This design was run with modified .lib files in place of the original ASAP7 PDK's. Gate delays, capacitances and power were changed (see the excerpt below), so these are not the results of the original ASAP7. The PDK's .lef, .gds and wire RC files are unchanged.

`config.mk`:
```
export PLATFORM = asap7
export DESIGN_NAME = result_uart_tx
export DESIGN_NICKNAME = d
export VERILOG_FILES = /design/src/rtl/result_uart_tx.sv
export SDC_FILE = /design/constraint.sdc
export NUM_CORES = 1
export LEC_CHECK = 0
export BUFFER_PORTS_ARGS = -buffer_cell BUFx2_ASAP7_75t_R
export CORE_UTILIZATION = 60
export CORNER = TC
export DETAILED_ROUTE_END_ITERATION = 16
export MAX_ROUTING_LAYER = M5
export PLACE_DENSITY = 0.81
export SLEW_MARGIN = 25
export SYNTH_ARGS = -nofsm -noshare
export SYNTH_HDL_FRONTEND = slang
export SYNTH_SLANG_ARGS = --single-unit
export TC_NLDM_LIB_FILES = /design/modified/asap7sc7p5t_AO_RVT_TT_nldm_211120.lib /design/modified/asap7sc7p5t_INVBUF_RVT_TT_nldm_220122.lib /design/modified/asap7sc7p5t_OA_RVT_TT_nldm_211120.lib /design/modified/asap7sc7p5t_SIMPLE_RVT_TT_nldm_211120.lib /design/modified/asap7sc7p5t_SEQ_RVT_TT_nldm_220123.lib
export TNS_END_PERCENT = 10
```
`constraint.sdc`:
```
# times in ps, capacitances in fF
create_clock -name clk -period 430 [get_ports clk]
set_clock_uncertainty 20 [all_clocks]
set_input_delay 21.5 -clock clk [delete_from_list [all_inputs] [get_ports clk]]
set_output_delay 21.5 -clock clk [all_outputs]
set_load 2 [all_outputs]
```
`src/rtl/result_uart_tx.sv`:
```
// result_uart_tx: captures a bank-compare result on a rising edge of
// transmit_ready and sends it to the host as a 4-byte UART 8N1 packet:
// HEADER, {match, 000, index[11:8]}, index[7:0], XOR checksum.
module result_uart_tx #(
  parameter int unsigned CLKS_PER_BIT = 347,
  parameter logic [7:0]  HEADER       = 8'hA5,
  parameter int unsigned INDEX_W      = 12
) (
  input  logic               clk,
  input  logic               reset_n,
  input  logic               transmit_ready,
  input  logic               result_compare,
  input  logic [INDEX_W-1:0] final_index,
  output logic               tx,
  output logic               busy,
  output logic               done,
  output logic               overrun
);

  localparam int unsigned CNT_W = 12;
  localparam logic [CNT_W-1:0] BAUD_LAST = CNT_W'(CLKS_PER_BIT - 1);

  localparam logic [1:0] S_IDLE  = 2'd0;
  localparam logic [1:0] S_START = 2'd1;
  localparam logic [1:0] S_DATA  = 2'd2;
  localparam logic [1:0] S_STOP  = 2'd3;

  logic [1:0]       r_state;
  logic [CNT_W-1:0] r_baud;
  logic [2:0]       r_bit_idx;
  logic [1:0]       r_byte_idx;
  logic [31:0]      r_pkt;
  logic             r_tr_q;
  logic             r_tx;
  logic             r_busy;
  logic             r_done;
  logic             r_overrun;
  logic             r_fin;

  logic [1:0]       w_state_nxt;
  logic [CNT_W-1:0] w_baud_nxt;
  logic [2:0]       w_bit_nxt;
  logic [1:0]       w_byte_nxt;
  logic             w_fin_nxt;
  logic             w_tx_nxt;
  logic             w_req;
  logic             w_capture;
  logic             w_baud_end;
  logic [7:0]       w_b1;
  logic [7:0]       w_b2;
  logic [7:0]       w_b3;
  logic [7:0]       w_cur_byte;

  // Rising-edge request detect and packet byte assembly
  assign w_req      = transmit_ready & ~r_tr_q;
  assign w_capture  = w_req & (r_state == S_IDLE);
  assign w_baud_end = (r_baud == BAUD_LAST);
  assign w_b1       = {result_compare, 3'b000, final_index[11:8]};
  assign w_b2       = final_index[7:0];
  assign w_b3       = HEADER ^ w_b1 ^ w_b2;

  // Select the byte currently being shifted out
  always_comb begin
    w_cur_byte = r_pkt[7:0];
    case (r_byte_idx)
      2'd0:    w_cur_byte = r_pkt[7:0];
      2'd1:    w_cur_byte = r_pkt[15:8];
      2'd2:    w_cur_byte = r_pkt[23:16];
      default: w_cur_byte = r_pkt[31:24];
    endcase
  end

  // Next-state, counter and line-level logic
  always_comb begin
    w_state_nxt = r_state;
    w_baud_nxt  = w_baud_end ? '0 : r_baud + CNT_W'(1);
    w_bit_nxt   = r_bit_idx;
    w_byte_nxt  = r_byte_idx;
    w_fin_nxt   = 1'b0;
    w_tx_nxt    = 1'b1;
    case (r_state)
      S_IDLE: begin
        w_baud_nxt = '0;
        if (w_capture) begin
          w_state_nxt = S_START;
          w_bit_nxt   = 3'd0;
          w_byte_nxt  = 2'd0;
        end
      end
      S_START: begin
        w_tx_nxt = 1'b0;
        if (w_baud_end) begin
          w_state_nxt = S_DATA;
          w_bit_nxt   = 3'd0;
        end
      end
      S_DATA: begin
        w_tx_nxt = w_cur_byte[r_bit_idx];
        if (w_baud_end) begin
          if (r_bit_idx == 3'd7) begin
            w_state_nxt = S_STOP;
          end else begin
            w_bit_nxt = r_bit_idx + 3'd1;
          end
        end
      end
      S_STOP: begin
        w_tx_nxt = 1'b1;
        if (w_baud_end) begin
          if (r_byte_idx != 2'd3) begin
            w_byte_nxt  = r_byte_idx + 2'd1;
            w_state_nxt = S_START;
          end else begin
            w_state_nxt = S_IDLE;
            w_fin_nxt   = 1'b1;
          end
        end
      end
      default: begin
        w_state_nxt = S_IDLE;
        w_baud_nxt  = '0;
      end
    endcase
  end

  // FSM state and bit/byte counters
  always_ff @(posedge clk or negedge reset_n) begin
    if (!reset_n) begin
      r_state    <= S_IDLE;
      r_baud     <= '0;
      r_bit_idx  <= 3'd0;
      r_byte_idx <= 2'd0;
    end else begin
      r_state    <= w_state_nxt;
      r_baud     <= w_baud_nxt;
      r_bit_idx  <= w_bit_nxt;
      r_byte_idx <= w_byte_nxt;
    end
  end

  // Packet latch, request history and registered outputs
  always_ff @(posedge clk or negedge reset_n) begin
    if (!reset_n) begin
      r_pkt     <= '0;
      r_tr_q    <= 1'b1;
      r_tx      <= 1'b1;
      r_busy    <= 1'b0;
      r_done    <= 1'b0;
      r_overrun <= 1'b0;
      r_fin     <= 1'b0;
    end else begin
      r_tr_q <= transmit_ready;
      r_tx   <= w_tx_nxt;
      r_fin  <= w_fin_nxt;
      r_done <= r_fin;
      if (w_capture) begin
        r_pkt     <= {w_b3, w_b2, w_b1, HEADER};
        r_busy    <= 1'b1;
        r_overrun <= 1'b0;
      end else begin
        if (r_fin) begin
          r_busy <= 1'b0;
        end
        if (w_req) begin
          r_overrun <= 1'b1;
        end
      end
    end
  end

  assign tx      = r_tx;
  assign busy    = r_busy;
  assign done    = r_done;
  assign overrun = r_overrun;

endmodule

```
`asap7_excerpts/config.mk`:
```
# Some lines of asap7/config.mk
# A value set with ?= is a default, which the design's own settings replace.
export DONT_USE_CELLS          = *x1p*_ASAP7* *xp*_ASAP7*
export DONT_USE_CELLS          += SDF* ICG*
export MIN_ROUTING_LAYER       ?= M2
export MIN_CLK_ROUTING_LAYER   ?= M4
export MAX_ROUTING_LAYER       ?= M7
```
`asap7_excerpts/tech.lef`:
```
# Some lines of asap7/lef/asap7_tech_1x_201209.lef
LAYER M1
  TYPE ROUTING ;
  DIRECTION VERTICAL ;
  PITCH 0.036 ;
  WIDTH 0.018 ;
END M1
LAYER M2
  TYPE ROUTING ;
  DIRECTION HORIZONTAL ;
  WIDTH 0.018 ;
  PITCH 0.045 0.036 ;
END M2
LAYER M3
  TYPE ROUTING ;
  DIRECTION VERTICAL ;
  PITCH 0.036 ;
  WIDTH 0.018 ;
END M3
LAYER M4
  TYPE ROUTING ;
  DIRECTION HORIZONTAL ;
  PITCH 0.048 ;
  WIDTH 0.024 ;
END M4
LAYER M5
  TYPE ROUTING ;
  DIRECTION VERTICAL ;
  PITCH 0.048 ;
  WIDTH 0.024 ;
END M5
LAYER M6
  TYPE ROUTING ;
  DIRECTION HORIZONTAL ;
  PITCH 0.064 ;
  WIDTH 0.032 ;
END M6
LAYER M7
  TYPE ROUTING ;
  DIRECTION VERTICAL ;
  PITCH 0.064 ;
  WIDTH 0.032 ;
  TYPE ROUTING ;
  DIRECTION VERTICAL ;
END M7
# Some lines of asap7/lef/asap7sc7p5t_28_R_1x_220121a.lef
SITE asap7sc7p5t
  CLASS CORE ;
  SIZE 0.054 BY 0.270 ;
END asap7sc7p5t
```
`asap7_excerpts/setRC.tcl`:
```
# Some lines of asap7/setRC.tcl
# kohm/um and fF/um, for estimates until the routed wires are extracted.
set_layer_rc -layer M2 -resistance 4.62311E-02 -capacitance 1.84542E-01
set_layer_rc -layer M3 -resistance 3.63251E-02 -capacitance 1.53955E-01
set_layer_rc -layer M4 -resistance 2.03083E-02 -capacitance 1.89434E-01
set_layer_rc -layer M5 -resistance 1.93005E-02 -capacitance 1.71593E-01
set_layer_rc -layer M6 -resistance 1.18619E-02 -capacitance 1.76146E-01
set_layer_rc -layer M7 -resistance 1.25311E-02 -capacitance 1.47030E-01
set_wire_rc -signal -resistance 3.23151E-02 -capacitance 1.73323E-01
set_wire_rc -clock -resistance 5.13971E-02 -capacitance 1.44549E-01
```
`asap7_excerpts/modified/cells.lib`:
```
/* Modified .lib (not the original ASAP7 values) */
/* An excerpt, not the whole library; the values are the modified ones that the flow read. It holds,
   for a selection of cell families, the type with the most total area after synthesis of the first
   run. Some cells of the worst setup path after synthesis of the first run are included. Delay
   tables are given for some arcs of that path, cut to the rows and columns near its slews and
   loads. Of an arc's conditions, only those that set its delay on the path are kept. Further tables
   are examples, with their first few index points only. All files have the units and conditions of
   the first. Other cells, attributes and tables are omitted. */
/* /design/modified/asap7sc7p5t_AO_RVT_TT_nldm_211120.lib (modified) */
library (asap7sc7p5t_AO_RVT_TT_nldm_211120) {
  delay_model : table_lookup;
  capacitive_load_unit (1,ff);
  leakage_power_unit : "1pW";
  time_unit : "1ps";
  voltage_unit : "1V";
  input_threshold_pct_fall : 50;
  input_threshold_pct_rise : 50;
  nom_voltage : 0.7;
  output_threshold_pct_fall : 50;
  output_threshold_pct_rise : 50;
  slew_lower_threshold_pct_fall : 10;
  slew_lower_threshold_pct_rise : 10;
  slew_upper_threshold_pct_fall : 90;
  slew_upper_threshold_pct_rise : 90;
  lu_table_template (delay_template_7x7_x1) {
    variable_1 : input_net_transition;
    variable_2 : total_output_net_capacitance;
  }
  power_lut_template (power_template_7x7_x1) {
    variable_1 : input_transition_time;
    variable_2 : total_output_net_capacitance;
  }
  cell (AO21x1_ASAP7_75t_R) {
    area : 0.08748;
    leakage_power () {
      value : 95.8531;
    }
    pin (Y) {
      direction : output;
      function : "(A1 * A2) + (B)";
      max_capacitance : 46.08;
      timing () {
        related_pin : "A1";
        timing_sense : positive_unate;
        timing_type : combinational;
        cell_rise (delay_template_7x7_x1) {
          index_1 ("5, 10, 20");
          index_2 ("0.72, 1.44, 2.88");
          values ( \
            "16.4919, 19.7289, 25.6107", \
            "17.5878, 20.8231, 26.6996", \
            "19.6007, 22.8395, 28.7279" \
          );
        }
      }
      internal_power () {
        related_pin : "B";
        when : "(!A1 * !A2)";
        rise_power (power_template_7x7_x1) {
          index_1 ("5, 10");
          index_2 ("0.72, 1.44");
          values ( \
            "0.116233, 0.120895", \
            "0.111449, 0.115848" \
          );
        }
      }
    }
    pin (A1) {
      direction : input;
      capacitance : 0.4337;
      rise_capacitance : 0.4337;
      fall_capacitance : 0.427034;
    }
    pin (A2) {
      direction : input;
      capacitance : 0.444616;
      rise_capacitance : 0.444616;
      fall_capacitance : 0.444296;
    }
    pin (B) {
      direction : input;
      capacitance : 0.445175;
      rise_capacitance : 0.440318;
      fall_capacitance : 0.445175;
    }
  }
}
/* /design/modified/asap7sc7p5t_INVBUF_RVT_TT_nldm_220122.lib (modified) */
library (asap7sc7p5t_INVBUF_RVT_TT_nldm_211120) {
  lu_table_template (delay_template_7x7_x1) {
    variable_1 : input_net_transition;
    variable_2 : total_output_net_capacitance;
  }
  cell (BUFx2_ASAP7_75t_R) {
    area : 0.0729;
    leakage_power () {
      value : 79.1271;
    }
    pin (Y) {
      direction : output;
      function : "A";
      max_capacitance : 92.16;
    }
    pin (A) {
      direction : input;
      capacitance : 0.507565;
      rise_capacitance : 0.507565;
      fall_capacitance : 0.507518;
    }
  }
  cell (BUFx6f_ASAP7_75t_R) {
    area : 0.1458;
    pin (Y) {
      direction : output;
      function : "A";
      max_capacitance : 184.32;
      timing () {
        related_pin : "A";
        timing_sense : positive_unate;
        timing_type : combinational;
        cell_fall (delay_template_7x7_x1) {
          index_1 ("10, 20, 40, 80");
          index_2 ("2.88, 5.76");
          values ( \
            "19.985, 22.5279", \
            "24.0243, 26.5312", \
            "30.8193, 33.4506", \
            "40.2037, 43.068" \
          );
        }
      }
    }
    pin (A) {
      direction : input;
      capacitance : 1.14273;
      rise_capacitance : 1.14161;
      fall_capacitance : 1.14273;
    }
  }
  cell (INVx1_ASAP7_75t_R) {
    area : 0.04374;
    leakage_power () {
      value : 60.3674;
    }
    pin (Y) {
      direction : output;
      function : "!A";
      max_capacitance : 46.08;
      timing () {
        related_pin : "A";
        timing_sense : negative_unate;
        timing_type : combinational;
        cell_rise (delay_template_7x7_x1) {
          index_1 ("5, 10, 20");
          index_2 ("0.72, 1.44");
          values ( \
            "7.73601, 11.0222", \
            "9.74328, 13.0098", \
            "12.9844, 17.1008" \
          );
        }
      }
    }
    pin (A) {
      direction : input;
      capacitance : 0.557935;
      rise_capacitance : 0.557935;
      fall_capacitance : 0.557682;
    }
  }
}
/* /design/modified/asap7sc7p5t_OA_RVT_TT_nldm_211120.lib (modified) */
library (asap7sc7p5t_OA_RVT_TT_nldm_211120) {
  lu_table_template (delay_template_7x7_x1) {
    variable_1 : input_net_transition;
    variable_2 : total_output_net_capacitance;
  }
  cell (OAI21x1_ASAP7_75t_R) {
    area : 0.11664;
    leakage_power () {
      value : 102.262;
    }
    pin (Y) {
      direction : output;
      function : "(!A1 * !A2) + (!B)";
      max_capacitance : 46.08;
      timing () {
        related_pin : "A1";
        timing_sense : negative_unate;
        timing_type : combinational;
        cell_rise (delay_template_7x7_x1) {
          index_1 ("5, 10");
          index_2 ("0.72, 1.44, 2.88");
          values ( \
            "8.16196, 10.4133, 14.8814", \
            "9.36039, 11.6343, 16.1306" \
          );
        }
      }
    }
    pin (A1) {
      direction : input;
      capacitance : 1.25701;
      rise_capacitance : 1.25701;
      fall_capacitance : 1.23967;
    }
    pin (A2) {
      direction : input;
      capacitance : 1.07632;
      rise_capacitance : 1.07632;
      fall_capacitance : 1.07624;
    }
    pin (B) {
      direction : input;
      capacitance : 1.41328;
      rise_capacitance : 1.41086;
      fall_capacitance : 1.41328;
    }
  }
}
/* /design/modified/asap7sc7p5t_SIMPLE_RVT_TT_nldm_211120.lib (modified) */
library (asap7sc7p5t_SIMPLE_RVT_TT_nldm_211120) {
  lu_table_template (delay_template_7x7_x1) {
    variable_1 : input_net_transition;
    variable_2 : total_output_net_capacitance;
  }
  power_lut_template (power_template_7x7_x1) {
    variable_1 : input_transition_time;
    variable_2 : total_output_net_capacitance;
  }
  cell (AND2x2_ASAP7_75t_R) {
    area : 0.08748;
    leakage_power () {
      value : 109.344;
    }
    pin (Y) {
      direction : output;
      function : "(A * B)";
      max_capacitance : 92.16;
    }
    pin (A) {
      direction : input;
      capacitance : 0.434993;
      rise_capacitance : 0.434993;
      fall_capacitance : 0.423093;
    }
    pin (B) {
      direction : input;
      capacitance : 0.47369;
      rise_capacitance : 0.473422;
      fall_capacitance : 0.47369;
    }
  }
  cell (AND2x4_ASAP7_75t_R) {
    area : 0.1458;
    pin (Y) {
      direction : output;
      function : "(A * B)";
      max_capacitance : 184.32;
      timing () {
        related_pin : "B";
        timing_sense : positive_unate;
        timing_type : combinational;
        cell_rise (delay_template_7x7_x1) {
          index_1 ("5, 10, 20");
          index_2 ("2.88, 5.76, 11.52");
          values ( \
            "16.4345, 19.596, 25.1195", \
            "17.7574, 20.908, 26.4356", \
            "20.5718, 23.7144, 29.2412" \
          );
        }
      }
    }
    pin (A) {
      direction : input;
      capacitance : 0.920538;
      rise_capacitance : 0.920538;
      fall_capacitance : 0.900126;
    }
    pin (B) {
      direction : input;
      capacitance : 0.887775;
      rise_capacitance : 0.886905;
      fall_capacitance : 0.887775;
    }
  }
  cell (NAND2x1_ASAP7_75t_R) {
    area : 0.08748;
    leakage_power () {
      value : 81.1996;
    }
    pin (Y) {
      direction : output;
      function : "(!A) + (!B)";
      max_capacitance : 46.08;
      timing () {
        related_pin : "A";
        timing_sense : negative_unate;
        timing_type : combinational;
        cell_rise (delay_template_7x7_x1) {
          index_1 ("5, 10");
          index_2 ("0.72, 1.44");
          values ( \
            "12.6601, 16.2764", \
            "14.7528, 18.4879" \
          );
        }
      }
      internal_power () {
        related_pin : "B";
        rise_power (power_template_7x7_x1) {
          index_1 ("5, 10");
          index_2 ("0.72, 1.44, 2.88");
          values ( \
            "0.22104, 0.229833, 0.236955", \
            "0.212344, 0.219233, 0.227202" \
          );
        }
      }
    }
    pin (A) {
      direction : input;
      capacitance : 0.950576;
      rise_capacitance : 0.950576;
      fall_capacitance : 0.915812;
    }
    pin (B) {
      direction : input;
      capacitance : 0.950718;
      rise_capacitance : 0.949289;
      fall_capacitance : 0.950718;
    }
  }
  cell (NOR2x1_ASAP7_75t_R) {
    area : 0.08748;
    leakage_power () {
      value : 78.7803;
    }
    pin (Y) {
      direction : output;
      function : "(!A * !B)";
      max_capacitance : 46.08;
      timing () {
        related_pin : "A";
        timing_sense : negative_unate;
        timing_type : combinational;
        cell_rise (delay_template_7x7_x1) {
          index_1 ("5, 10, 20");
          index_2 ("0.72, 1.44");
          values ( \
            "6.2674, 8.16202", \
            "7.28277, 9.19235", \
            "8.89489, 11.0198" \
          );
        }
      }
    }
    pin (A) {
      direction : input;
      capacitance : 1.20163;
      rise_capacitance : 1.15649;
      fall_capacitance : 1.20163;
    }
    pin (B) {
      direction : input;
      capacitance : 1.22062;
      rise_capacitance : 1.22062;
      fall_capacitance : 1.21765;
    }
  }
  cell (OR2x2_ASAP7_75t_R) {
    area : 0.08748;
    leakage_power () {
      value : 111.138;
    }
    pin (Y) {
      direction : output;
      function : "(A) + (B)";
      max_capacitance : 92.16;
    }
    pin (A) {
      direction : input;
      capacitance : 0.597926;
      rise_capacitance : 0.58464;
      fall_capacitance : 0.597926;
    }
    pin (B) {
      direction : input;
      capacitance : 0.614502;
      rise_capacitance : 0.614502;
      fall_capacitance : 0.61308;
    }
  }
  cell (OR3x1_ASAP7_75t_R) {
    area : 0.08748;
    pin (Y) {
      direction : output;
      function : "(A) + (B) + (C)";
      max_capacitance : 46.08;
      timing () {
        related_pin : "C";
        timing_sense : positive_unate;
        timing_type : combinational;
        cell_fall (delay_template_7x7_x1) {
          index_1 ("20, 40");
          index_2 ("0.72, 1.44, 2.88");
          values ( \
            "35.2136, 39.2724, 45.9683", \
            "39.381, 43.4797, 50.2219" \
          );
        }
      }
    }
    pin (A) {
      direction : input;
      capacitance : 0.697981;
      rise_capacitance : 0.697981;
      fall_capacitance : 0.695506;
    }
    pin (B) {
      direction : input;
      capacitance : 0.652613;
      rise_capacitance : 0.639257;
      fall_capacitance : 0.652613;
    }
    pin (C) {
      direction : input;
      capacitance : 0.652951;
      rise_capacitance : 0.638348;
      fall_capacitance : 0.652951;
    }
  }
  cell (OR5x1_ASAP7_75t_R) {
    area : 0.11664;
    pin (Y) {
      direction : output;
      function : "(A) + (B) + (C) + (D) + (E)";
      max_capacitance : 46.08;
      timing () {
        related_pin : "E";
        timing_sense : positive_unate;
        timing_type : combinational;
        cell_fall (delay_template_7x7_x1) {
          index_1 ("10, 20, 40, 80");
          index_2 ("1.44, 2.88, 5.76, 11.52");
          values ( \
            "57.6876, 65.9207, 79.3239, 102.503", \
            "59.8232, 68.0495, 81.4505, 104.651", \
            "63.4893, 71.7039, 85.1032, 108.295", \
            "69.0615, 77.3909, 90.9135, 114.2" \
          );
        }
      }
    }
    pin (A) {
      direction : input;
      capacitance : 0.60966;
      rise_capacitance : 0.60966;
      fall_capacitance : 0.60805;
    }
    pin (B) {
      direction : input;
      capacitance : 0.554207;
      rise_capacitance : 0.540624;
      fall_capacitance : 0.554207;
    }
    pin (C) {
      direction : input;
      capacitance : 0.552247;
      rise_capacitance : 0.538275;
      fall_capacitance : 0.552247;
    }
    pin (D) {
      direction : input;
      capacitance : 0.55299;
      rise_capacitance : 0.539308;
      fall_capacitance : 0.55299;
    }
    pin (E) {
      direction : input;
      capacitance : 0.597014;
      rise_capacitance : 0.582341;
      fall_capacitance : 0.597014;
    }
  }
  cell (TIEHIx1_ASAP7_75t_R) {
    area : 0.04374;
    leakage_power () {
      value : 0.710235;
    }
    pin (H) {
      direction : output;
      function : "1";
    }
  }
  cell (XNOR2x2_ASAP7_75t_R) {
    area : 0.16038;
    leakage_power () {
      value : 283.844;
    }
    pin (Y) {
      direction : output;
      function : "(A * B) + (!A * !B)";
      max_capacitance : 92.16;
    }
    pin (A) {
      direction : input;
      capacitance : 1.11855;
      rise_capacitance : 1.11365;
      fall_capacitance : 1.11855;
    }
    pin (B) {
      direction : input;
      capacitance : 1.0814;
      rise_capacitance : 1.0814;
      fall_capacitance : 0.961135;
    }
  }
  cell (XOR2x2_ASAP7_75t_R) {
    area : 0.16038;
    pin (Y) {
      direction : output;
      function : "(A * !B) + (!A * B)";
      max_capacitance : 92.16;
      timing () {
        related_pin : "B";
        timing_sense : negative_unate;
        timing_type : combinational;
        when : "A";
        cell_rise (delay_template_7x7_x1) {
          index_1 ("20, 40");
          index_2 ("1.44, 2.88");
          values ( \
            "39.249, 43.1907", \
            "45.3603, 49.3705" \
          );
        }
      }
    }
    pin (A) {
      direction : input;
      capacitance : 1.05896;
      rise_capacitance : 0.965019;
      fall_capacitance : 1.05896;
    }
    pin (B) {
      direction : input;
      capacitance : 1.11784;
      rise_capacitance : 1.11784;
      fall_capacitance : 1.10899;
    }
  }
}
/* /design/modified/asap7sc7p5t_SEQ_RVT_TT_nldm_220123.lib (modified) */
library (asap7sc7p5t_SEQ_RVT_TT_nldm_220123) {
  lu_table_template (delay_template_7x7) {
    variable_1 : input_net_transition;
    variable_2 : total_output_net_capacitance;
  }
  power_lut_template (passive_power_template_7x1) {
    variable_1 : input_transition_time;
  }
  cell (DFFASRHQNx1_ASAP7_75t_R) {
    area : 0.37908;
    leakage_power () {
      value : 207.76;
    }
    pin (QN) {
      direction : output;
      function : "IQN";
      max_capacitance : 46.08;
      timing () {
        related_pin : "CLK";
        timing_sense : non_unate;
        timing_type : rising_edge;
        cell_fall (delay_template_7x7) {
          index_1 ("5, 10, 20");
          index_2 ("0.72, 1.44");
          values ( \
            "49.7005, 55.2263", \
            "51.3264, 56.865", \
            "54.5159, 60.0561" \
          );
        }
      }
    }
    pin (CLK) {
      direction : input;
      capacitance : 0.407351;
      rise_capacitance : 0.407351;
      fall_capacitance : 0.405764;
      internal_power () {
        when : "(!D * !RESETN * !SETN * !QN)";
        rise_power (passive_power_template_7x1) {
          index_1 ("5, 10, 20");
          values ( \
            "0.288375, 0.285237, 0.279966" \
          );
        }
      }
    }
    pin (D) {
      direction : input;
      capacitance : 0.494278;
      rise_capacitance : 0.494278;
      fall_capacitance : 0.491704;
    }
    pin (RESETN) {
      direction : input;
      capacitance : 0.651015;
      rise_capacitance : 0.651015;
      fall_capacitance : 0.648845;
    }
    pin (SETN) {
      direction : input;
      capacitance : 0.949916;
      rise_capacitance : 0.947971;
      fall_capacitance : 0.949916;
    }
    ff (IQN,IQNN) {
      clear : "!SETN";
      clocked_on : "CLK";
      next_state : "!D";
      preset : "!RESETN";
    }
  }
}
```
Results with the modified .lib:
* The excerpt's cells in the synthesized netlist of the first run
** Instances and area
- DFFASRHQNx1 :: number 45, total area 17.059 um^2
- AO21x1 :: number 22, total area 1.925 um^2
- NAND2x1 :: number 18, total area 1.575 um^2
- NOR2x1 :: number 17, total area 1.487 um^2
- AND2x2 :: number 14, total area 1.225 um^2
- INVx1 :: number 24, total area 1.050 um^2
- OAI21x1 :: number 9, total area 1.050 um^2
- XNOR2x2 :: number 6, total area 0.962 um^2
- BUFx2 :: number 11, total area 0.802 um^2
- XOR2x2 :: number 5, total area 0.802 um^2
- OR2x2 :: number 8, total area 0.700 um^2
- OR3x1 :: number 7, total area 0.612 um^2
- OR5x1 :: number 4, total area 0.467 um^2
- AND2x4 :: number 1, total area 0.146 um^2
- BUFx6f :: number 1, total area 0.146 um^2
- TIEHIx1 :: number 1, total area 0.044 um^2
- types not in the excerpt (14) :: number 46, total area 5.059 um^2
- all cells :: number 239, total area 35.109 um^2

* Worst setup path after synthesis of the first run, arc by arc
OpenSTA, ideal clock, no wires.
** Launch
- Path type :: reg2reg
- Launch clock arrival :: 0.0 ps
** Arcs
- DFFASRHQNx1 :: arc CLK -> QN, edges rise -> fall, input transition 0.0 ps, load capacitance 1.14 fF, arc delay 51.3 ps
- BUFx6f :: arc A -> Y, edges fall -> fall, input transition 23.8 ps, load capacitance 5.31 fF, arc delay 27.4 ps
- OR5x1 :: arc E -> Y, edges fall -> fall, input transition 12.5 ps, load capacitance 3.92 fF, arc delay 71.3 ps
- OR5x1 :: arc E -> Y, edges fall -> fall, input transition 43.2 ps, load capacitance 3.18 fF, arc delay 73.5 ps
- OR3x1 :: arc C -> Y, edges fall -> fall, input transition 38.0 ps, load capacitance 1.60 fF, arc delay 43.8 ps
- XOR2x2 :: arc B -> Y, edges fall -> rise, input transition 20.7 ps, load capacitance 0.89 fF, arc delay 38.0 ps
- AND2x4 :: arc B -> Y, edges rise -> rise, input transition 11.0 ps, load capacitance 0.49 fF, arc delay 15.4 ps
** At the end point
- Arrival time :: 320.8 ps
- Required time :: 392.4 ps
- Setup slack :: 71.6 ps

Results with the modified .lib:
==> results of run 1 <==
cell type report:
cell class / count / area, µm² / area share (%)
tie: 45 / 1.968 / 4.556
inverter: 24 / 1.050 / 2.430
timing repair buffer: 68 / 5.001 / 11.58
multi-input combinational: 156 / 15.92 / 36.85
clock buffer: 6 / 0.5686 / 1.316
sequential: 45 / 17.06 / 39.49
tap: 56 / 1.633 / 3.780
registers in the layout, indices dropped and copies added (netlist names):
signal / cells
done: 1
overrun: 1
r_baud: 12
r_fin: 1
r_byte_idx: 2
busy: 1
r_state: 2
r_tr_q: 1
r_bit_idx: 3
tx: 1
r_pkt: 20
per-layer routing:
| layer | part of all wire (%) | wire (µm) | track usage (%) |
|---|---|---|---|
| M7 | 0 | 0 | - |
| M6 | 0 | 0 | - |
| M5 | 2.0 | 12 | 2.696 |
| M4 | 8.5 | 52 | 2.222 |
| M3 | 50 | 305 | 18.33 |
| M2 | 39 | 241 | 20.79 |
cells in the final DEF (no fill, tap or decap), types with 3 or more instances in the layout:
cell type / n
INVx1: 24
AO32x1: 4
AND3x1: 10
OA211x2: 4
OR2x2: 8
NAND2x1: 18
AND4x1: 4
XOR2x2: 5
AND2x2: 14
OR4x1: 4
OAI21x1: 9
AO21x1: 22
BUFx3: 3
OR3x1: 7
OA21x2: 8
AOI21x1: 5
DFFASRHQNx1: 45
BUFx2: 70
NOR2x1: 17
XNOR2x2: 6
TIEHIx1: 45
OR5x1: 4
power by group through the flow:
| stage | Combinational [mW] | Sequential (mW) | Clock [mW] |
|---|---|---|---|
| floorplan | 0.00554 | 0.0973 | 0 |
| global placement | 0.0110 | 0.0973 | 0 |
| detailed placement | 0.0110 | 0.0973 | 0 |
| CTS | 0.0163 | 0.0937 | 0.0569 |
| global route | 0.0179 | 0.0936 | 0.0603 |
| finish | 0.0169 | 0.0937 | 0.0567 |
path summary, 6_finish.rpt:
kind                              end  slack, ps  cells past startpoint
min in group asynchronous   r_pkt[25]         11                      5
max                        r_baud[11]         58                      5
max reg2reg                r_baud[11]         58                      5
max in group asynchronous      r_tr_q        298                      5
min                         r_pkt[21]          9                      5
min reg2reg                      done         22                      1
cell families (layout without fill, tap and decap cells):
logic type | after synthesis | in the layout | synth area share (%)
simple gates | 88 | 88 | 22.97
compound gates | 57 | 57 | 17.36
flops | 45 | 45 | 48.59
buf+inv | 37 | 98 | 5.939
xor+xnor | 11 | 11 | 5.025
other cells | 1 | 45 | 0.1246
critical path: cells and delay by family (launching register included):
kind / cells / cell delay (ps)
XOR/XNOR: 1 / 38
flip-flops: 1 / 84
AND/OR/NAND/NOR: 4 / 215
repair_timing:
action | in CTS | in global routing
hold buffers | 45 | 1
hold endpoints to repair | 49 | 2
resized for setup | 0 | 0
stage by stage:
step           hold slack (ps)  cell area [µm²]
2_1_floorplan           -23.83            37.03
3_3_place_gp             12.45            39.28
3_5_place_dp             12.63            39.28
4_1_cts                 0.2627            43.13
5_1_grt                  6.325            43.20
6_report                 9.367            43.20
==> impl_metrics.py, run 1 <==
metrics = {
    "status": {
        "status": "finished, final reports clean",
    },
    "clock_network": {
        "path_clk_slew_ps": 38,
        "htree_num_levels": 2,
        "cts_tree": "built",
        "cts_buffer_depth": 2,
        "cts_setup_buffers": 0,
        "cts_sinks": 45,
        "cts-buffers-inserted": 5,
        "cts-root-buf": "BUFx2",
        "clk_latency_ps": 61,
    },
    "routing": {
        "drcViolationCount": 0,
        "wl_per_cell_um": 1.528,
        "finalWirelength_um": 611,
        "drt_iter0_markers": 27,
        "postRouteAntennaNets": 0,
        "drtPass1Iterations": 4,
        "vias": 2460,
        "viasPerCell": 6.150,
    },
    "placement": {
        "place_hpwl_um": 427.2,
        "dpl.cell_count": 348,
        "place.gp.congestion": 0.5866,
        "port_buffers": 19,
        "dp_slack_ps": 65.12,
    },
    "layout": {
        "finalNonFillerCells": 400,
        "fin_util_pct": 75.05,
        "nNetsFinal": 361,
        "n_fill_cell": 297,
        "drive_above_1_share_pct": 35.17,
        "insertedDiodeCount": 0,
        "area_growth_pct": 23.05,
    },
    "worst_setup_path": {
        "worstSetupStartpointType": "register",
        "worstPathCellList": "OR5x1 -> OR5x1 -> OR3x1 -> XOR2x2 -> AND2x4",
        "path_class": "reg -> reg",
        "cp_max_fo": 6,
        "r2r-start": "r_baud[1]",
        "max_stage_delay_ps": 84,
        "critPathArrivalTime_ps": 399,
        "cpMaxStageDelayCell": "DFFASRHQNx1",
        "path_common_cell": "OR5x1",
        "crit_path_end_kind": "register",
        "cp.required_ps": 457,
        "cp-startpoint": "r_baud[1]",
    },
    "synth": {
        "synth_top_area_share_pct": 48.59,
        "yosysSeqAreaShare_pct": 48.59,
        "synth_commonest_cells": "45 x DFFASRHQNx1, 24 x INVx1, 22 x AO21x1",
        "ys.flop_type": "DFFASRHQNx1",
        "async_flop_share_pct": 100.0,
        "synth.largest_area_cell": "DFFASRHQNx1",
        "synth.area.top_cells": "DFFASRHQNx1 49%, AO21x1 5.5%, NAND2x1 4.5%, NOR2x1 4.2%, AND2x2 3.5%",
        "yosys.cell_count.top_type": "DFFASRHQNx1",
        "synth-warning-count": 1,
        "netlist_area_um2": 35.11,
        "ys_ff_latch": 45,
        "synthesis.instances": 239,
        "synth_area_per_cell_um2": 0.1469,
        "synth_cell_types": 30,
    },
    "die": {
        "start_util_pct": 60.99,
        "rows": 28,
        "die_x_um": 9.649,
        "dieHeight_um": 9.649,
        "dieArea_um2": 93.10,
        "core_area_um2": 57.56,
        "ios": 20,
    },
    "power": {
        "finalPower_mw": 0.1673,
        "clockPowerShare_pct": 33.9,
        "p_sw_share_pct": 24.52,
        "p_leak_nw": 27.37,
        "seq_power_share_pct": 56.0,
        "switching_power_mw": 0.04104,
        "pwr-share-comb_pct": 10.1,
        "power_density_mw_per_mm2": 3873,
        "peakVddDrop_v": 0.001199,
        "intPower_mw": 0.1263,
    },
    "global_routing": {
        "grt.overflow.total": 0,
        "grt_pass1_vias": 2342,
        "grt_max_degree": 28,
        "grt_pass1_wl_mm": 1.044,
        "globalRouteTotalUtil_pct": 11.73,
    },
    "timing": {
        "period_minus_slack_ps": 371.9,
        "tns_ps": 0,
        "rsz0062_at_grt": "false",
        "hold_violations": 0,
        "fin_ws_ps": 58.11,
        "drv_slew": 0,
        "finalSetupViolCount": 0,
        "fmax_mhz": 2689,
        "period_share_pct": 86.49,
        "maxSlewHeadroom_pct": 53.70,
        "tightest_slew_ps": 148.1,
    },
    "min_path": {
        "hold_path.class": "in -> reg",
        "min_from": "final_index[5]",
    },
    "run": {
        "max-cap-violations": 0,
    },
}
Power figures use the tool's default switching activity.
==> run 2: changes to the inputs <==
--- a/config.mk
+++ b/config.mk
@@ -9,6 +9,7 @@
 export CORE_UTILIZATION = 60
 export CORNER = TC
 export DETAILED_ROUTE_END_ITERATION = 16
+export HOLD_SLACK_MARGIN = 10.0
 export MAX_ROUTING_LAYER = M5
 export PLACE_DENSITY = 0.81
 export SLEW_MARGIN = 25
Results with the modified .lib:
==> run 2 against run 1 <==
Net effect:
- maximum frequency down 0.14%
- sequential power about the same
- clock power about the same
- sequential cell count unchanged
- design area up 0.17%
- worst setup slack worse by 0.53 ps
- hold slack better by 2.2 ps
- die area unchanged
- global-route usage about the same
==> impl_metrics.py, run 2 (synthesis gave the netlist of run 1 again) <==
metrics = {
    "clock_network": {
        "cts_buffer_depth": 2,
        "cts_tree": "built",
        "cts_setup_buffers": 0,
        "cts-buffers-inserted": 5,
        "clk_latency_ps": 61,
        "path_clk_slew_ps": 38,
        "cts-root-buf": "BUFx2",
        "cts_sinks": 45,
        "htree_num_levels": 2,
    },
    "power": {
        "peakVddDrop_v": 0.001224,
        "switching_power_mw": 0.04108,
        "power_density_mw_per_mm2": 3868,
        "pwr-share-comb_pct": 10.1,
        "seq_power_share_pct": 56.0,
        "clockPowerShare_pct": 33.9,
        "p_sw_share_pct": 24.54,
        "intPower_mw": 0.1263,
        "p_leak_nw": 27.45,
    },
    "layout": {
        "top_regs": "r_pkt x20, r_baud x12, r_bit_idx x3",
        "area_growth_pct": 23.25,
        "layout_commonest_cell": "BUFx2",
        "insertedDiodeCount": 0,
        "regMostFlops": "r_pkt",
        "drive_above_1_share_pct": 35.36,
        "largest_reg_flops": 20,
        "mostFrequentLayoutCells": "71 x BUFx2, 45 x DFFASRHQNx1, 45 x TIEHIx1, 24 x INVx1, 22 x AO21x1",
        "nNetsFinal": 362,
    },
    "global_routing": {
        "grt_pass1_wl_mm": 1.044,
        "grt_max_degree": 28,
        "grt_pass1_vias": 2345,
        "grt.overflow.total": 0,
        "globalRouteTotalUtil_pct": 11.71,
    },
    "routing": {
        "postRouteAntennaNets": 0,
        "vias": 2477,
        "wl_per_cell_um": 1.521,
        "finalWirelength_um": 610,
        "drt_iter0_markers": 35,
        "drcViolationCount": 0,
        "drtPass1Iterations": 4,
        "viasPerCell": 6.177,
    },
    "die": {
        "ios": 20,
        "start_util_pct": 60.99,
        "rows": 28,
        "dieHeight_um": 9.649,
        "core_area_um2": 57.56,
        "die_x_um": 9.649,
        "dieArea_um2": 93.10,
    },
    "worst_setup_path": {
        "critPathArrivalTime_ps": 399,
        "cp.required_ps": 456,
        "cp_max_fo": 6,
        "path_class": "reg -> reg",
        "crit_path_end_kind": "register",
        "worstSetupStartpointType": "register",
    },
    "timing": {
        "tightest_slew_ps": 148.9,
        "drv_slew": 0,
        "fin_ws_ps": 57.58,
        "finalSetupViolCount": 0,
        "fmax_mhz": 2685,
        "tns_ps": 0,
        "hold_violations": 0,
        "hold_slack_ps": 11.59,
        "maxSlewHeadroom_pct": 53.46,
        "period_minus_slack_ps": 372.4,
        "rsz0062_at_grt": "false",
        "period_share_pct": 86.61,
    },
    "placement": {
        "place_hpwl_um": 427.2,
        "port_buffers": 19,
        "dp_slack_ps": 65.12,
        "place.gp.congestion": 0.5866,
    },
    "run": {
        "max-cap-violations": 0,
    },
    "min_path": {
        "hold_path.class": "in -> async",
    },
    "status": {
        "status": "finished, final reports clean",
    },
}
-- run 2: cell count changes in the layout (fill, tap and decap cells not counted), sizes merged --
cell	previous run	this run
BUF	74	75
-- run 2: power groups by stage --
stage / Clock [mW] / Sequential [mW] / Combinational [mW]
2_1_floorplan: 0 / 0.0973 / 0.00554
3_3_place_gp: 0 / 0.0973 / 0.0110
3_5_place_dp: 0 / 0.0973 / 0.0110
4_1_cts: 0.0569 / 0.0937 / 0.0163
5_1_grt: 0.0604 / 0.0936 / 0.0179
6_report: 0.0567 / 0.0937 / 0.0169
-- run 2: cell type report --
class / instances / area (µm²)
clock buffers: 6 / 0.5686
fillers: 294 / 14.29
inverters: 24 / 1.050
multi-input cells: 156 / 15.92
flip-flops and latches: 45 / 17.06
well taps: 56 / 1.633
tie cells: 45 / 1.968
repair buffers: 69 / 5.074
-- run 2: timing repair --
action                                  in CTS  in global routing
endpoints found under the setup margin       0                  0
hold endpoints to repair                    49                  1
hold buffers                                46                  1
resized for setup                            0                  0
-- run 2: worst max-delay path: stages (launching register included) --
cell and delay (ps):
DFFASRHQNx1 84, OR5x1 78, OR5x1 76, OR3x1 45, XOR2x2 38, AND2x4 16
-- run 2: per-layer routing --
metal / vias up / wire length [µm] / share of wire [%] / track usage, %
M1: 968 / - / - / -
M2: 1352 / 239 / 39 / 20.74
M3: 135 / 304 / 50 / 18.30
M4: 22 / 52 / 8.5 / 2.222
M5: 0 / 13 / 2.1 / 2.696
M6: 0 / 0 / 0 / -
M7: - / 0 / 0 / -
-- run 2: final timing paths --
kind	from	endpoint	slack, ps	cells past startpoint
worst max-delay path	r_baud[1]	r_baud[11]	58	5
worst min-delay path	reset_n	r_pkt[25]	12	5
worst max register to register	r_baud[1]	r_baud[11]	58	5
worst min register to register	r_fin	done	22	1
max in group asynchronous	reset_n	r_tr_q	298	5
min in group clk	final_index[9]	r_pkt[9]	13	5
-- run 2: per-stage QoR --
step	area [µm²]	util [%]	instances	total power, mW
after CTS	43.20	75.05	400	0.1670
after global placement	39.28	68.24	348	0.1083
after detailed placement	39.28	68.24	348	0.1083
after global routing	43.27	75.18	401	0.1719
final	43.27	75.18	401	0.1674
after floorplan	37.03	-	283	0.1029
==> run 3: changes to the inputs <==
--- a/config.mk
+++ b/config.mk
@@ -6,12 +6,12 @@
 export NUM_CORES = 1
 export LEC_CHECK = 0
 export BUFFER_PORTS_ARGS = -buffer_cell BUFx2_ASAP7_75t_R
-export CORE_UTILIZATION = 60
+export CORE_UTILIZATION = 55
 export CORNER = TC
 export DETAILED_ROUTE_END_ITERATION = 16
 export HOLD_SLACK_MARGIN = 10.0
 export MAX_ROUTING_LAYER = M5
-export PLACE_DENSITY = 0.81
+export PLACE_DENSITY = 0.76
 export SLEW_MARGIN = 25
 export SYNTH_ARGS = -nofsm -noshare
 export SYNTH_HDL_FRONTEND = slang
Results with the modified .lib:
==> run 3 against run 2 <==
Net effect:
- combinational power is essentially flat
- critical path depth is the same
- critical endpoint unchanged
- hold slack gained 1.3 ps
- wire length shrank 1.3%
- sequential share of layout area shrank 0.45 points
- sequential cell count is the same
- utilization shrank 4.8 points
- largest power group unchanged
- final cell count grew 1.2%
==> impl_metrics.py, run 3 (synthesis gave the netlist of run 1 again) <==
metrics = {
    "worst_setup_path": {
        "r2r_setup_slack_ps": 58,
        "worstSetupStartpointType": "register",
        "r2r-start": "r_baud[1]",
        "rr_worst_depth": 5,
        "critPathArrivalTime_ps": 398,
        "cp.required_ps": 456,
        "rr_endpoint": "r_baud[11]",
        "cp-startpoint": "r_baud[1]",
        "cp_max_fo": 6,
        "crit_path_end_kind": "register",
        "path_class": "reg -> reg",
        "crit_end": "r_baud[11]",
    },
    "placement": {
        "place.gp.congestion": 0.5847,
        "port_buffers": 19,
        "place_hpwl_um": 419.9,
        "post_dp_cell_area_um2": 39.42,
    },
    "global_routing": {
        "grt_use_m3_pct": 15.79,
        "globalRouteTotalUtil_pct": 10.45,
        "grtUsagem4_pct": 1.931,
        "grt_max_degree": 28,
        "grt_pass1_wl_mm": 1.048,
        "grt-busiest-layer": "M2",
        "grt.overflow.total": 0,
        "grtUsagem2_pct": 19.52,
        "grt_pass1_vias": 2297,
    },
    "clock_network": {
        "cts_setup_buffers": 0,
        "ctsResizeCount": 0,
        "cts-buffers-inserted": 5,
        "cts_sinks": 45,
        "htree_num_levels": 2,
        "cts_tree": "built",
        "path_clk_slew_ps": 40,
        "cts-root-buf": "BUFx2",
        "cts_buffer_depth": 2,
        "cts-hold-fix-buffers": 47,
        "clk_latency_ps": 60,
    },
    "layout": {
        "multi_input_area_um2": 15.92,
        "mostFrequentLayoutCells": "71 x BUFx2, 45 x DFFASRHQNx1, 45 x TIEHIx1, 24 x INVx1, 22 x AO21x1",
        "area_growth_pct": 24.67,
        "nNetsFinal": 363,
        "insertedDiodeCount": 0,
        "top_regs": "r_pkt x20, r_baud x12, r_bit_idx x3",
        "drive_above_1_share_pct": 35.92,
        "largest_reg_flops": 20,
        "finalInstanceArea_um2": 43.77,
        "layout_commonest_cell": "BUFx2",
        "regMostFlops": "r_pkt",
        "seq_area_um2": 17.06,
        "n_fill_cell": 315,
    },
    "power": {
        "power_density_mw_per_mm2": 4236,
        "peakVddDrop_v": 0.001125,
        "p_leak_nw": 27.88,
        "finalPower_mw": 0.1854,
    },
    "routing": {
        "drtPass1Iterations": 3,
        "wl_per_cell_um": 1.483,
        "vias": 2533,
        "finalWirelength_um": 602,
        "drcViolationCount": 0,
        "drt_iter0_markers": 39,
        "viasPerCell": 6.239,
        "postRouteAntennaNets": 0,
    },
    "die": {
        "core_area_um2": 62.15,
        "rows": 29,
        "ios": 20,
        "start_util_pct": 56.49,
        "dieHeight_um": 9.989,
        "die_x_um": 9.989,
        "dieArea_um2": 99.78,
    },
    "timing": {
        "hold_violations": 0,
        "tns_ps": 0,
        "period_minus_slack_ps": 372.3,
        "finalSetupViolCount": 0,
        "drv_slew": 0,
        "fmax_mhz": 2686,
        "maxSlewHeadroom_pct": 57.87,
        "rsz0062_at_grt": "false",
        "tightest_slew_ps": 134.8,
        "period_share_pct": 86.58,
    },
    "min_path": {
        "hold_depth": 6,
        "hold_path.class": "in -> reg",
    },
    "run": {
        "max-cap-violations": 0,
    },
    "status": {
        "status": "finished, final reports clean",
    },
}
run 3: where the power goes:
| part | leakage (nW) | internal [mW] | switching [mW] |
|---|---|---|---|
| Sequential | 5.70 | 0.0935 | 0.0000851 |
| Combinational | 21.5 | 0.00901 | 0.00772 |
| Clock | 0.653 | 0.0404 | 0.0347 |
run 3: routing by layer:
metal / wire length, µm / vias up
M6: 0 / 0
M5: 14 / 0
M2: 240 / 1411
M4: 51 / 12
M3: 295 / 138
M1: - / 972
M7: 0 / -
run 3: through the flow:
stage / std cells / hold WS [ps] / util (%) / setup slack, ps
4_1_cts: 406 / 11.54 / 70.42 / 58.86
6_report: 406 / 12.93 / 70.42 / 57.71
5_1_grt: 406 / 10.84 / 70.42 / 53.68
3_5_place_dp: 351 / 13.56 / 63.43 / 66.92
3_3_place_gp: 351 / 12.86 / 63.43 / 69.96
2_1_floorplan: 283 / -23.83 / - / 71.61
run 3: worst min path at each step:
stage	from	end	slack (ps)
floorplan	reset_n	r_tr_q	-24
finish	final_index[5]	r_pkt[29]	13
global placement	transmit_ready	r_tr_q	13
CTS	final_index[5]	r_pkt[29]	12
detailed placement	transmit_ready	r_tr_q	14
global route	final_index[5]	r_pkt[29]	11
run 3: final cells by class:
class / count / share of cell area [%]
clock buffers: 8 / 2.099
inverters: 24 / 2.398
multi-input cells: 156 / 36.38
flip-flops and latches: 45 / 38.97
well taps: 58 / 3.864
tie cells: 45 / 4.497
repair buffers: 70 / 11.79
run 3: critical path, cell delays in order, from the launching register on:
cell,delay (ps)
DFFASRHQNx1,85
OR5x1,78
OR5x1,76
OR3x1,45
XOR2x2,39
AND2x4,16
